**src/rtl/div_seq.sv**
```systemverilog
// Sequential restoring divider, one quotient bit per clock, with signed/unsigned modes,
// abort, divide-by-zero detection and a one-cycle done pulse.
//
// state | meaning
// IDLE  | waiting for init; handles divide-by-zero in place
// LOAD  | operands converted to magnitudes, signs recorded, counter armed
// CALC  | one restoring step per cycle, WIDTH cycles total
// FIX   | signs applied, hi/lo written, done pulsed
module div_seq #(
    parameter int WIDTH = 32
) (
    input  logic             clk,
    input  logic             rst,
    input  logic             init,
    input  logic             stop,
    input  logic             sgn,
    input  logic [WIDTH-1:0] n,
    input  logic [WIDTH-1:0] d,
    output logic [WIDTH-1:0] hi,
    output logic [WIDTH-1:0] lo,
    output logic             divzero,
    output logic             busy,
    output logic             done
);

    localparam int CW = $clog2(WIDTH + 1);

    typedef enum logic [1:0] {IDLE, LOAD, CALC, FIX} state_t;

    state_t           state_q, state_d;
    logic [WIDTH-1:0] n_q, n_d;
    logic [WIDTH-1:0] d_q, d_d;
    logic             sgn_q, sgn_d;
    logic [WIDTH:0]   rem_q, rem_d;
    logic [WIDTH-1:0] quo_q, quo_d;
    logic [CW-1:0]    cnt_q, cnt_d;
    logic             qneg_q, qneg_d;
    logic             rneg_q, rneg_d;
    logic [WIDTH-1:0] hi_q, hi_d;
    logic [WIDTH-1:0] lo_q, lo_d;
    logic             divzero_q, divzero_d;
    logic             done_q, done_d;
    logic [WIDTH:0]   rem_sh;
    logic             ge;

    always_comb begin
        state_d   = state_q;
        n_d       = n_q;
        d_d       = d_q;
        sgn_d     = sgn_q;
        rem_d     = rem_q;
        quo_d     = quo_q;
        cnt_d     = cnt_q;
        qneg_d    = qneg_q;
        rneg_d    = rneg_q;
        hi_d      = hi_q;
        lo_d      = lo_q;
        divzero_d = divzero_q;
        done_d    = 1'b0;
        rem_sh    = '0;
        ge        = 1'b0;

        if (stop) begin
            state_d   = IDLE;
            hi_d      = '0;
            lo_d      = '0;
            divzero_d = 1'b0;
        end else begin
            case (state_q)
                IDLE: begin
                    if (init) begin
                        if (d == '0) begin
                            divzero_d = 1'b1;
                            hi_d      = '0;
                            lo_d      = '0;
                            done_d    = 1'b1;
                        end else begin
                            n_d       = n;
                            d_d       = d;
                            sgn_d     = sgn;
                            divzero_d = 1'b0;
                            state_d   = LOAD;
                        end
                    end
                end
                LOAD: begin
                    n_d     = (sgn_q && n_q[WIDTH-1]) ? -n_q : n_q;
                    d_d     = (sgn_q && d_q[WIDTH-1]) ? -d_q : d_q;
                    qneg_d  = sgn_q & (n_q[WIDTH-1] ^ d_q[WIDTH-1]);
                    rneg_d  = sgn_q & n_q[WIDTH-1];
                    rem_d   = '0;
                    quo_d   = '0;
                    cnt_d   = CW'(WIDTH);
                    state_d = CALC;
                end
                CALC: begin
                    // n_q doubles as the dividend shift register, MSB first
                    rem_sh = (rem_q << 1) | {{WIDTH{1'b0}}, n_q[WIDTH-1]};
                    ge     = (rem_sh >= {1'b0, d_q});
                    rem_d  = ge ? (rem_sh - {1'b0, d_q}) : rem_sh;
                    quo_d  = {quo_q[WIDTH-2:0], ge};
                    n_d    = n_q << 1;
                    cnt_d  = cnt_q - CW'(1);
                    if (cnt_q == CW'(1)) begin
                        state_d = FIX;
                    end
                end
                FIX: begin
                    lo_d    = qneg_q ? -quo_q : quo_q;
                    hi_d    = rneg_q ? -rem_q[WIDTH-1:0] : rem_q[WIDTH-1:0];
                    done_d  = 1'b1;
                    state_d = IDLE;
                end
                default: state_d = IDLE;
            endcase
        end
    end

    always_ff @(posedge clk) begin
        if (rst) begin
            state_q   <= IDLE;
            n_q       <= '0;
            d_q       <= '0;
            sgn_q     <= 1'b0;
            rem_q     <= '0;
            quo_q     <= '0;
            cnt_q     <= '0;
            qneg_q    <= 1'b0;
            rneg_q    <= 1'b0;
            hi_q      <= '0;
            lo_q      <= '0;
            divzero_q <= 1'b0;
            done_q    <= 1'b0;
        end else begin
            state_q   <= state_d;
            n_q       <= n_d;
            d_q       <= d_d;
            sgn_q     <= sgn_d;
            rem_q     <= rem_d;
            quo_q     <= quo_d;
            cnt_q     <= cnt_d;
            qneg_q    <= qneg_d;
            rneg_q    <= rneg_d;
            hi_q      <= hi_d;
            lo_q      <= lo_d;
            divzero_q <= divzero_d;
            done_q    <= done_d;
        end
    end

    assign hi      = hi_q;
    assign lo      = lo_q;
    assign divzero = divzero_q;
    assign done    = done_q;
    assign busy    = (state_q != IDLE);

endmodule

```
**config.mk**
```make
export PLATFORM = ihp-sg13g2
export DESIGN_NAME = div_seq
export DESIGN_NICKNAME = d
export VERILOG_FILES = /design/src/rtl/div_seq.sv
export SDC_FILE = /design/constraint.sdc
export NUM_CORES = 1
export LEC_CHECK = 0
export ABC_AREA = 1
export BUFFER_PORTS_ARGS = -buffer_cell sg13g2_buf_2
export CORE_MARGIN = 22
export CORE_UTILIZATION = 54
export DETAILED_ROUTE_END_ITERATION = 16
export GPL_TIMING_DRIVEN = 0
export PLACE_DENSITY = 0.75
export SLEW_MARGIN = 40
export SYNTH_ARGS = -nofsm -noshare
export SYNTH_HDL_FRONTEND = slang
export SYNTH_SLANG_ARGS = --single-unit
```
**constraint.sdc**
```tcl
create_clock -name clk -period 5.7 [get_ports clk]
set_input_delay 0.855 -clock clk [delete_from_list [all_inputs] [get_ports clk]]
set_output_delay 0.855 -clock clk [all_outputs]
set_load 0.1 [all_outputs]
```
* Word level (Yosys, flattened, before mapping)
Index checks and enable logic that the tools add are counted.
** Word-level totals
- Input bits :: 69
- Logic and storage cells :: 79
- Output and inout port bits :: 67
- Flip-flop bits (word level) :: 205
** Cells by class
- Multiplexer cells :: 25
- Reduce and logical (&&, ||, !) cells :: 18
- Equality and inequality tests :: 10
- Bitwise gates (word level) :: 6
- Add/subtract/negate cells :: 6
- $lt $le $gt $ge :: 1
** Operator list (number)
- $mux W32 :: 11
- $pmux W32 S2 :: 5
- $neg A32 Y32 :: 4
- $pmux W32 S3 :: 1
- $ge A33 B32 Y1 :: 1
- $or A33 B1 Y33 :: 1
- $logic_not A32 Y1 :: 1
- $sub A32 B32 Y32 :: 1
- $ne A2 B2 Y1 const B :: 6
- $pmux W6 S2 :: 1
- $reduce_and A5 Y1 :: 2
- $pmux W2 S4 :: 1
- $reduce_bool A2 Y1 :: 4
- $eq A6 B1 Y1 const B :: 1
- $mux W2 :: 3
- $reduce_and A2 Y1 :: 3
- $reduce_and A3 Y1 :: 2
- $sub A6 B1 Y6 const B :: 1
- $eq A2 B2 Y1 const B :: 2
- $reduce_and A4 Y1 :: 1
- $reduce_bool A3 Y1 :: 1
- $and A1 B1 Y1 :: 2
- $eq A2 B1 Y1 const B :: 1
- $logic_and A1 B1 Y1 :: 2
- 6 further kinds :: 8

* Longest topological paths before layout
Gate-level depths: netlist (run 1).
- Depth in word-level cells :: 4
- Gate-level depth with buffers :: 48
- Mapped depth without buffers :: 48

* Least setup slack after synthesis (run 1)
No wires, ideal clock.
- Kind :: register to register
- Start point :: reg n_q[0]
- End point :: reg n_q[31]
- Stages on the path, launching flop included :: 49
- Required time :: 5.568 ns
- Setup slack :: 2.746 ns
- Clock period less this slack :: 2.954 ns
- Library setup time :: 0.132 ns
- Buffers on the path :: 0
- Arrival :: 2.821 ns
- Cell sequence :: dfrbpq_1 > nor2_2 > nand2_1 > nor2_2 > nand2_2 > nor2_2 > nand2_2 > nor2_1 > inv_2 > nor2_2 > inv_2 > nor2_2 > inv_2 > nor2_2 > inv_2 > nor2_2 > inv_2 > nor2_2 > [13 not listed] > nor2_2 > inv_2 > nor2_2 > inv_2 > nor2_1 > inv_4 > nor2_2 > nand2_2 > nor2_1 > nand2_2 > nor2_2 > nand2_2 > nor2_1 > nand2_2 > nor2_2 > a21oi_1 > o21ai_1 > a221oi_1
** Between the ends
- Word-level cells in the longest chain between the ends :: 3
** Ends and longest elaborated chain
- start, declared :: line 31 : logic [WIDTH-1:0] n_q, n_d;
- start signal, assigned :: line 136 : n_q <= n_d;
- $neg A32 Y32 :: line 87 : n_d = (sgn_q && n_q[WIDTH-1]) ? -n_q : n_q;
- $mux W32 :: line 87
- $pmux W32 S3 :: line 69 : case (state_q)
No other way between the ends. The select of a mux whose other input is x is not followed.
A chain may end at the register's enable or synchronous reset.

* Worst setup path after layout (run 1)
- Start point :: reg rem_q[0]
- End point :: reg rem_q[22]
** Between the ends
- Word-level cells in the longest chain between the ends :: 4
- Elaborated cells on any way between the ends :: 5
- Classes of those cells :: 1 x add/sub; 1 x order compare; 2 x mux; 1 x bitwise
** Ends and longest elaborated chain
- start, declared :: line 34 : logic [WIDTH:0] rem_q, rem_d;
- start signal, assigned :: line 139 : rem_q <= rem_d;
- $or A33 B1 Y33 * :: line 98 : rem_sh = (rem_q << 1) | {{WIDTH{1'b0}}, n_q[WIDTH-1]};
- $sub A32 B32 Y32 or $ge A33 B32 Y1 (tied branches) :: line 100, 99
- $mux W32 * :: line 100 : rem_d = ge ? (rem_sh - {1'b0, d_q}) : rem_sh;
- $pmux W32 S2 * :: line 69
Mark *: on every way between the ends. The rest lies on a longest branch, timed or not.

==> metrics.yaml, run 1 <==
outcome:
  outcome: "completed"
clock_tree:
  postCtsHoldBufs: 0
  cts_inserted_buffers: 31
  cts_htree_levels: 2
  cts_setup_buffers: 0
  path_clk_slew_ns: 0.03
  clock-sinks: 205
  cts_tree: "built"
  cts-resized-gates: 0
  max-clock-path-buffers: 3
  clk_latency_ns: 0.31
  ctsRootBufferMaster: "buf_8"
sta:
  report.final.hold_viol_count: 0
  rsz0062_at_grt: "false"
  relSlewSlack_pct: 82.95
  worst_slack_ns: 1.815
  max_freq_mhz: 257.4
  timing.final.crit_share_pct: 68.16
  drv_fanout: 0
  finalSetupViolCount: 0
  fin_skew_ns: 0.01549
  period_minus_slack_ns: 3.885
  setup_tns_ns: 0
  whs_ns: 0.2970
  drv_slew: 0
  worst_pin_slew_ns: 0.4275
power_and_ir_drop:
  power_density_nw_per_um2: 123.1
  p_leak_nw: 1143
  design_power_total_mw: 3.603
  ir_drop_mv: 3.636
critical_path:
  r2r_cells: 42
  cp-start-kind: "flop"
  worstSetupPathType: "reg -> reg"
  crit_path_max_fanout: 8
  critPathRequiredTime_ns: 5.87
  cp_slowest_stage_delay_ns: 0.20
  crit_arrival_ns: 4.05
  cp_slowest_cell: "buf_1"
  worst_path_most_repeated_cell: "nand2_1"
  end_kind: "flop"
yosys:
  synthDistinctLibCells: 32
  yosysTopAreaCellShare_pct: 41.08
  synthTopCellsByCount: "288 x a21oi_1, 236 x nand2_1, 205 x dfrbpq_1, 138 x o21ai_1, 135 x inv_1"
  synthFlopType: "dfrbpq_1"
  syn_area_um2: 24450
  yosysTopAreaCell: "dfrbpq_1"
  synth_cells: 1755
  synth_area_leaders: "dfrbpq_1 41%, a21oi_1 11%, nand2_1 7.0%"
  syn_area_per_cell_um2: 13.93
  ys_seq_elements: 205
  yosysSeqAreaShare_pct: 41.08
  yosysWarnings: 1
  yosys.cell_count.top_type: "a21oi_1"
place:
  dpl_worst_slack_ns: 1.929
  dp.cells: 2192
  place_hpwl_um: 49230
  gp_congestion: 0.5199
  portBuffers: 134
floorplan:
  die-area_um2: 65940
  tap_cells: 0
  die_w_um: 256.8
  rows: 56
  core_area_um2: 45010
  start_util_pct: 54.32
  ioPinCount: 136
  fp.dieH_um: 256.8
worst_hold_path:
  hold_path_depth: 2
  hold_class: "reg -> reg"
global_routing:
  grt_first_pass_wirelength_um: 90770
  antenna_found_initial: 0
  grt_max_degree: 9
  grt_pass1_vias: 13080
  grt_overflow_total: 0
  grtUsageTotal_pct: 11.90
run:
  maxCapViolations: 0
detailed_routing:
  drc: 0
  dr.pass1.iters: 5
  routed_via_density: 6.029
  post_drt_wl_per_cell_um: 27.02
  wl_metal4_um: 3149
  wl_um: 60160
  ant_nets: 0
  drtIter0Drc: 913
  wl_metal2_um: 29350
  wl_metal3_um: 27570
  vias: 13420
finish:
  syn_to_final_growth_pct: 19.74
  stdcell_count: 2226
  nFillCells: 2355
  drive_above_1_share_pct: 15.77
  fin_nets: 2294
  antenna_cells: 0
cells in the final DEF (no fill, tap or decap):
cell type	Yosys	final
dlygate4sd2_1	3	3
buf_1	72	171
nand2b_1	29	29
inv_2	35	35
buf_16	0	28
nand4_1	4	4
a21oi_1	288	288
nand2_2	16	16
nand2b_2	3	3
and2_1	1	1
nand3_1	120	120
buf_2	2	136
a21oi_2	2	2
nor3_2	9	9
a22oi_1	46	46
nand3b_1	35	35
nor2b_1	15	15
nor3_1	9	9
nor2_1	128	128
o21ai_1	138	138
buf_4	13	13
xnor2_1	42	42
xor2_1	6	6
buf_8	43	49
a21o_1	9	9
nor4_1	9	9
inv_1	135	135
tiehi	1	205
dfrbpq_1	205	205
nor2_2	55	55
nand2_1	236	236
a221oi_1	41	41
inv_4	5	5
cell type report:
type / count / area (um2) / share of cell area (%)
repair buffers: 233 / 1934 / 6.606
multi-input cells: 1241 / 11570 / 39.52
tie cells: 205 / 1488 / 5.082
clock buffers: 34 / 1412 / 4.821
plain buffers: 133 / 1787 / 6.104
flip-flops and latches: 205 / 10040 / 34.30
inverters: 175 / 1043 / 3.563
per-stage QoR:
stage                     util, %  instance area (um2)
after floorplan                 -                25930
after global placement      60.31                27150
after detailed placement    61.91                27870
after CTS                   65.04                29280
after global routing        65.04                29280
final                       65.04                29280
per-layer routing:
layer	vias to the layer above	share of wire, %	global-route usage, %
Metal5	-	0.15	0
Metal4	10	5.2	0.3595
Metal3	477	46	19.56
Metal2	6109	49	28.67
Metal1	6824	-	-
worst max-delay path: cells and delay by family, from the launching register on:
| family | cells | cell delay (ns) |
|---|---|---|
| simple gates | 31 | 2.45 |
| compound gates | 3 | 0.22 |
| flops | 1 | 0.19 |
| buf+inv | 8 | 0.90 |
sequential cells by signal, summed over array words and instances, names as in the netlist:
register,count
divzero,1
n_q,32
d_q,32
cnt_q,6
qneg_q,1
done,1
state_q,2
sgn_q,1
lo,32
rneg_q,1
rem_q,32
quo_q,32
hi,32
path summary, 6_finish.rpt:
| check | startpoint | to | slack [ns] |
|---|---|---|---|
| worst max register to register | rem_q[0] | rem_q[22] | 1.82 |
| worst max-delay path | rem_q[0] | rem_q[22] | 1.82 |
| worst min-delay path | lo[6] | lo[6] | 0.30 |
| worst min register to register | lo[6] | lo[6] | 0.30 |
power breakdown:
group | switching, mW | internal [mW] | total (mW)
registers | 0.0260 | 2.00 | 2.02
clock network | 0.438 | 0.786 | 1.23
logic | 0.225 | 0.129 | 0.353
total | 0.689 | 2.91 | 3.60
kinds of logic (layout without fill, tap and decap cells):
logic type / Yosys count / in the layout / share of synthesized area, %
buf+inv: 308 / 575 / 11.58
simple gates: 669 / 669 / 23.60
compound gates: 524 / 524 / 20.87
flops: 205 / 205 / 41.08
xor+xnor: 48 / 48 / 2.850
other cells: 1 / 205 / 0.02968
(Power assumes the default switching activity.)
==> inputs of run 2 (changes only) <==
PLACE_DENSITY = 0.78   (was 0.75)
clock period = 3.4 ns   (was 5.7 ns; I/O delays follow)
==> metrics.yaml, run 2 (synthesis gave the netlist of run 1 again) <==
floorplan:
  core_area_um2: 45010  # unchanged
  rows: 56  # unchanged
  die_w_um: 256.8  # unchanged
  start_util_pct: 54.32  # unchanged
  die-area_um2: 65940  # unchanged
  ioPinCount: 136  # unchanged
  fp.dieH_um: 256.8  # unchanged
  tap_cells: 0  # unchanged
global_routing:
  grt_first_pass_wirelength_um: 97990  # +8.0%
  grt_max_degree: 9  # unchanged
  grtUsageTotal_pct: 12.89  # +0.99 points
  antenna_found_initial: 0  # unchanged
  grt_pass1_vias: 13770  # +5.3%
  grt_overflow_total: 0  # unchanged
sta:
  period_minus_slack_ns: 3.411  # -0.4736 ns
  whs_ns: 0.2982  # +0.001190 ns
  rsz0062_at_grt: "true"
  drv_slew: 0  # unchanged
  fin_skew_ns: 0.01117  # -0.004318 ns
  report.final.hold_viol_count: 0  # unchanged
  setup_tns_ns: -0.03809  # -0.03809 ns
  worst_pin_slew_ns: 0.4570  # +0.02949 ns
  drv_fanout: 0  # unchanged
  finalSetupViolCount: 4  # +4
  timing.final.crit_share_pct: 100.3  # +32 points
  relSlewSlack_pct: 81.78  # -1.2 points
  worst_slack_ns: -0.01136  # -1.826 ns
  max_freq_mhz: 293.1  # +14%
clock_tree:
  max-clock-path-buffers: 3  # unchanged
  cts_tree: "built"
  ctsRootBufferMaster: "buf_8"
  clock-sinks: 205  # unchanged
  postCtsHoldBufs: 0  # unchanged
  clk_latency_ns: 0.31  # about the same
  cts_htree_levels: 2  # unchanged
  cts_inserted_buffers: 31  # unchanged
  path_clk_slew_ns: 0.03  # about the same
detailed_routing:
  drtIter0Drc: 1299  # +42%
  dr.pass1.iters: 5  # unchanged
  vias: 15120  # +13%
  wl_um: 67970  # +13%
  routed_via_density: 6.168  # +2.3%
  ant_nets: 0  # unchanged
  drc: 0  # unchanged
  post_drt_wl_per_cell_um: 27.73  # +2.6%
finish:
  fin_area_um2: 31570  # +7.8%
  syn_to_final_growth_pct: 29.10
  mostFrequentLayoutCells: "380 x buf_1, 268 x a21oi_1, 207 x nand2_1"
  antenna_cells: 0  # unchanged
  stdcell_count: 2451  # +10%
  drive_above_1_share_pct: 17.87  # +2.1 points
  fin_nets: 2519  # +9.8%
  layout_commonest_cell: "buf_1"
critical_path:
  cp_slowest_stage_delay_ns: 0.21  # about the same
  worst_path_most_repeated_cell: "nand2_2"
  r2r_cells: 42  # unchanged
  cp-start-kind: "flop"
  worstSetupPathType: "reg -> reg"
  critPathRequiredTime_ns: 3.58  # -2.29 ns
  crit_path_max_fanout: 6  # -2
  critPathBufInv: 7  # -1
  cpLargestDelayFamily: "simple AND/OR/NAND/NOR gates"
  cp_slowest_cell: "dfrbpq_2"
  crit_arrival_ns: 3.59  # -0.46 ns
  end_kind: "flop"
  cp.depth: 42  # unchanged
place:
  gp_congestion: 0.5293  # +1.8%
  dp.cells: 2192  # unchanged
  dpl_cell_area_um2: 27870  # unchanged
  place_hpwl_um: 49310  # +0.18%
  portBuffers: 134  # unchanged
power_and_ir_drop:
  ir_drop_mv: 3.546  # -2.5%
  p_leak_nw: 1048  # -8.3%
  power_density_nw_per_um2: 198.8  # +62%
run:
  maxCapViolations: 0  # unchanged
worst_hold_path:
  hold_class: "reg -> reg"
  hold_path_depth: 2  # unchanged
outcome:
  violations: "setup timing"
  outcome: "finished with violations"
[run 2: final cells by class]
| class | count | area (um2) |
|---|---|---|
| Tie cell | 205 | 1488 |
| Multi-Input combinational cell | 1241 | 11840 |
| Fill cell | 2146 | 13440 |
| Buffer | 130 | 1782 |
| Inverter | 175 | 1045 |
| Timing Repair Buffer | 461 | 3950 |
| Sequential cell | 205 | 10060 |
| Clock buffer | 34 | 1412 |
[run 2: worst register-to-register path: cells and delay by family (launching register included)]
kind / cells / stage delay (ns)
buffers and inverters: 7 / 0.54
AOI/OAI and AO/OA: 3 / 0.20
DFF: 1 / 0.21
and+or+nand+nor: 32 / 2.34
[run 2: path summary, 6_finish.rpt]
path	end	startpoint	slack, ns
max	rem_q[30]	d_q[1]	-0.01
min	hi[10]	hi[10]	0.30
max reg2reg	rem_q[30]	d_q[1]	-0.01
min reg2reg	hi[10]	hi[10]	0.30
[run 2: repair_timing]
action                     in CTS  in global routing
setup endpoints to repair      29                 50
pin swaps                       2                 75
setup buffers                 121                154
gates resized for setup         7                106
[run 2: report_power, final]
part | internal (mW) | switching, mW | total [mW]
combinational | 0.338 | 0.475 | 0.813
clock | 1.32 | 0.746 | 2.06
sequential | 3.35 | 0.0458 | 3.40
[run 2: metrics by stage]
stage | power [mW] | util, % | setup WS [ns]
5_1_grt | 6.430 | 70.13 | -0.2664
4_1_cts | 6.154 | 67.03 | 0.004163
2_1_floorplan | 3.815 | - | 0.4462
3_3_place_gp | 3.948 | 60.31 | 0.1649
6_report | 6.275 | 70.13 | -0.01136
3_5_place_dp | 3.997 | 61.91 | -0.3718
[run 2: routing by layer]
metal   vias to the layer above  GRT usage (%)  wire [um]
Metal1                     7261              -          -
Metal2                     6820          31.48      31860
Metal3                      987          19.63      28410
Metal4                       50          1.844       7258
Metal5                        -        0.09460        442
==> inputs of run 3 (changes only) <==
SETUP_SLACK_MARGIN = 0.3   (was unset)
==> metrics.yaml, run 3 (synthesis gave the netlist of run 1 again) <==
worst_hold_path:
  min_to: "hi[10]"
  hold_class: "reg -> reg"
  hold_start: "hi[10]"
  hold_path_depth: 2  # unchanged
critical_path:
  cp_slowest_cell: "dfrbpq_1"
  cp-start-kind: "flop"
  crit_arrival_ns: 4.34  # +0.75 ns
  rr_endpoint: "rem_q[30]"
  critPathRequiredTime_ns: 3.57  # about the same
  cpLargestDelayFamily: "simple AND/OR/NAND/NOR gates"
  rr_startpoint: "rem_q[0]"
  crit_path_max_fanout: 3  # -3
  cp_slowest_stage_delay_ns: 0.20  # about the same
  critPathBufInv: 10  # +3
  worst_path_most_repeated_cell: "nand2_1"
  r2r_cells: 45  # +7.1%
  end_kind: "flop"
  r2r_slack_ns: -0.78  # -0.77 ns
  worstSetupPathType: "reg -> reg"
power_and_ir_drop:
  switching_share_pct: 20.55  # +0.36 points
  cell_internal_pwr_mw: 5.097  # +1.8%
  p_clk_share_pct: 32.2  # -0.7 points
  power_density_nw_per_um2: 197.4  # -0.67%
  power.switching_mw: 1.319  # +4.1%
  design_power_total_mw: 6.417  # +2.3%
  p_seq_share_pct: 52.9  # -1.2 points
  ir_drop_mv: 3.696  # +4.2%
  p_comb_share_pct: 14.9  # +1.9 points
  p_leak_nw: 1020  # -2.7%
sta:
  max_freq_mhz: 239.4  # -18%
  report.final.hold_viol_count: 0  # unchanged
  timing.final.crit_share_pct: 122.8  # +23 points
  period_minus_slack_ns: 4.177  # +0.7651 ns
  drv_fanout: 0  # unchanged
  rsz0062_at_grt: "true"
  drv_slew: 0  # unchanged
  worst_pin_slew_ns: 0.5292  # +0.07223 ns
  finalSetupViolCount: 40  # +36
  worst_slack_ns: -0.7765  # -0.7651 ns
  relSlewSlack_pct: 78.90  # -2.9 points
  fin_skew_ns: 0.01018  # -0.0009893 ns
clock_tree:
  cts_tree: "built"
  cts_inserted_buffers: 31  # unchanged
  cts_htree_levels: 2  # unchanged
  clock-sinks: 205  # unchanged
  postCtsHoldBufs: 0  # unchanged
  path_clk_slew_ns: 0.03  # about the same
  ctsRootBufferMaster: "buf_8"
  clk_latency_ns: 0.31  # about the same
  max-clock-path-buffers: 3  # unchanged
floorplan:
  fp.dieH_um: 256.8  # unchanged
  tap_cells: 0  # unchanged
  rows: 56  # unchanged
  start_util_pct: 54.32  # unchanged
  ioPinCount: 136  # unchanged
  core_area_um2: 45010  # unchanged
  die_w_um: 256.8  # unchanged
  die-area_um2: 65940  # unchanged
outcome:
  violations: "setup timing"
  outcome: "finished with violations"
detailed_routing:
  ant_nets: 0  # unchanged
  drc: 0  # unchanged
  routed_via_density: 6.186  # +0.28%
  dr.pass1.iters: 5  # unchanged
  wl_um: 72090  # +6.1%
  post_drt_wl_per_cell_um: 28.52  # +2.8%
  drtIter0Drc: 1623  # +25%
  vias: 15640  # +3.4%
finish:
  syn_to_final_growth_pct: 32.93
  drive_above_1_share_pct: 19.78  # +1.9 points
  antenna_cells: 0  # unchanged
  mostFrequentLayoutCells: "408 x buf_1, 263 x a21oi_1, 212 x nand2_1"
  fin_nets: 2596  # +3.1%
  nFillCells: 2038  # -5.0%
  layout_commonest_cell: "buf_1"
  fin_area_um2: 32500  # +3.0%
place:
  gp_congestion: 0.5293  # unchanged
  portBuffers: 134  # unchanged
  place_hpwl_um: 49310  # unchanged
  dpl_cell_area_um2: 27870  # unchanged
global_routing:
  grt_pass1_vias: 13830  # +0.41%
  grt_overflow_total: 0  # unchanged
  grtUsageTotal_pct: 12.89  # about the same
  antenna_found_initial: 0  # unchanged
  grt_first_pass_wirelength_um: 98020  # about the same
  grt_max_degree: 9  # unchanged
run:
  maxCapViolations: 0  # unchanged
run 3: cell types whose count changed in the layout (fill, tap and decap cells not counted), sizes merged:
cell | previous run | this run
buf | 622 | 699
run 3: cell type report:
class                      count  area [um2]  area share, %
tie                          205        1488          4.577
multi-input combinational   1241       11860          36.49
sequential                   205       10050          30.93
inverter                     175        1071          3.294
buffer                       133        1883          5.794
timing repair buffer         535        4737          14.58
clock buffer                  34        1412          4.343
run 3: power by group through the flow:
stage	Clock (mW)	Sequential, mW	Combinational [mW]
3_5_place_dp	0	3.42	0.578
4_1_cts	2.06	3.39	0.705
6_report	2.06	3.40	0.956
3_3_place_gp	0	3.42	0.532
5_1_grt	2.14	3.40	1.02
2_1_floorplan	0	3.41	0.406
run 3: worst max path at each step:
stage | depth (start not counted) | startpoint | slack (ns) | endpoint
after global placement | 43 | d_q[0] | 0.16 | d_q[31]
after global routing | 45 | rem_q[0] | -1.07 | rem_q[30]
after detailed placement | 42 | rem_q[0] | -0.37 | rem_q[27]
final | 45 | rem_q[0] | -0.78 | rem_q[30]
after CTS | 42 | rem_q[0] | 0.04 | rem_q[27]
after floorplan | 48 | n_q[0] | 0.45 | n_q[31]
run 3: timing repair:
action | 4_1_cts | 5_1_grt
resized for setup | 20 | 167
pin swaps | 5 | 85
setup buffers | 127 | 175
cloned | 0 | 0
endpoints found under the setup margin | 47 | 66
run 3: metal layers:
| layer | track usage, % | wire (um) | share of wire (%) |
|---|---|---|---|
| Metal5 | 0.06306 | 369 | 0.51 |
| Metal4 | 1.718 | 9233 | 13 |
| Metal3 | 19.70 | 29530 | 41 |
| Metal2 | 31.54 | 32960 | 46 |
run 3: worst min-delay path: stages (launching register included):
cell	delay (ns)
dfrbpq_1	0.18
nand2_1	0.04
a21oi_1	0.05
run 3: per-stage QoR:
stage	std cells	hold WS [ns]	utilization [%]	worst slack [ns]	TNS (ns)
global placement	2093	0.2894	60.31	0.1649	0
floorplan	1959	0.2774	-	0.4462	0
finish	2528	0.2983	72.21	-0.7765	-7.438
detailed placement	2192	0.2946	61.91	-0.3718	-4.487
CTS	2353	0.3022	67.24	0.03600	0
global route	2528	0.3176	72.21	-1.072	-17.74
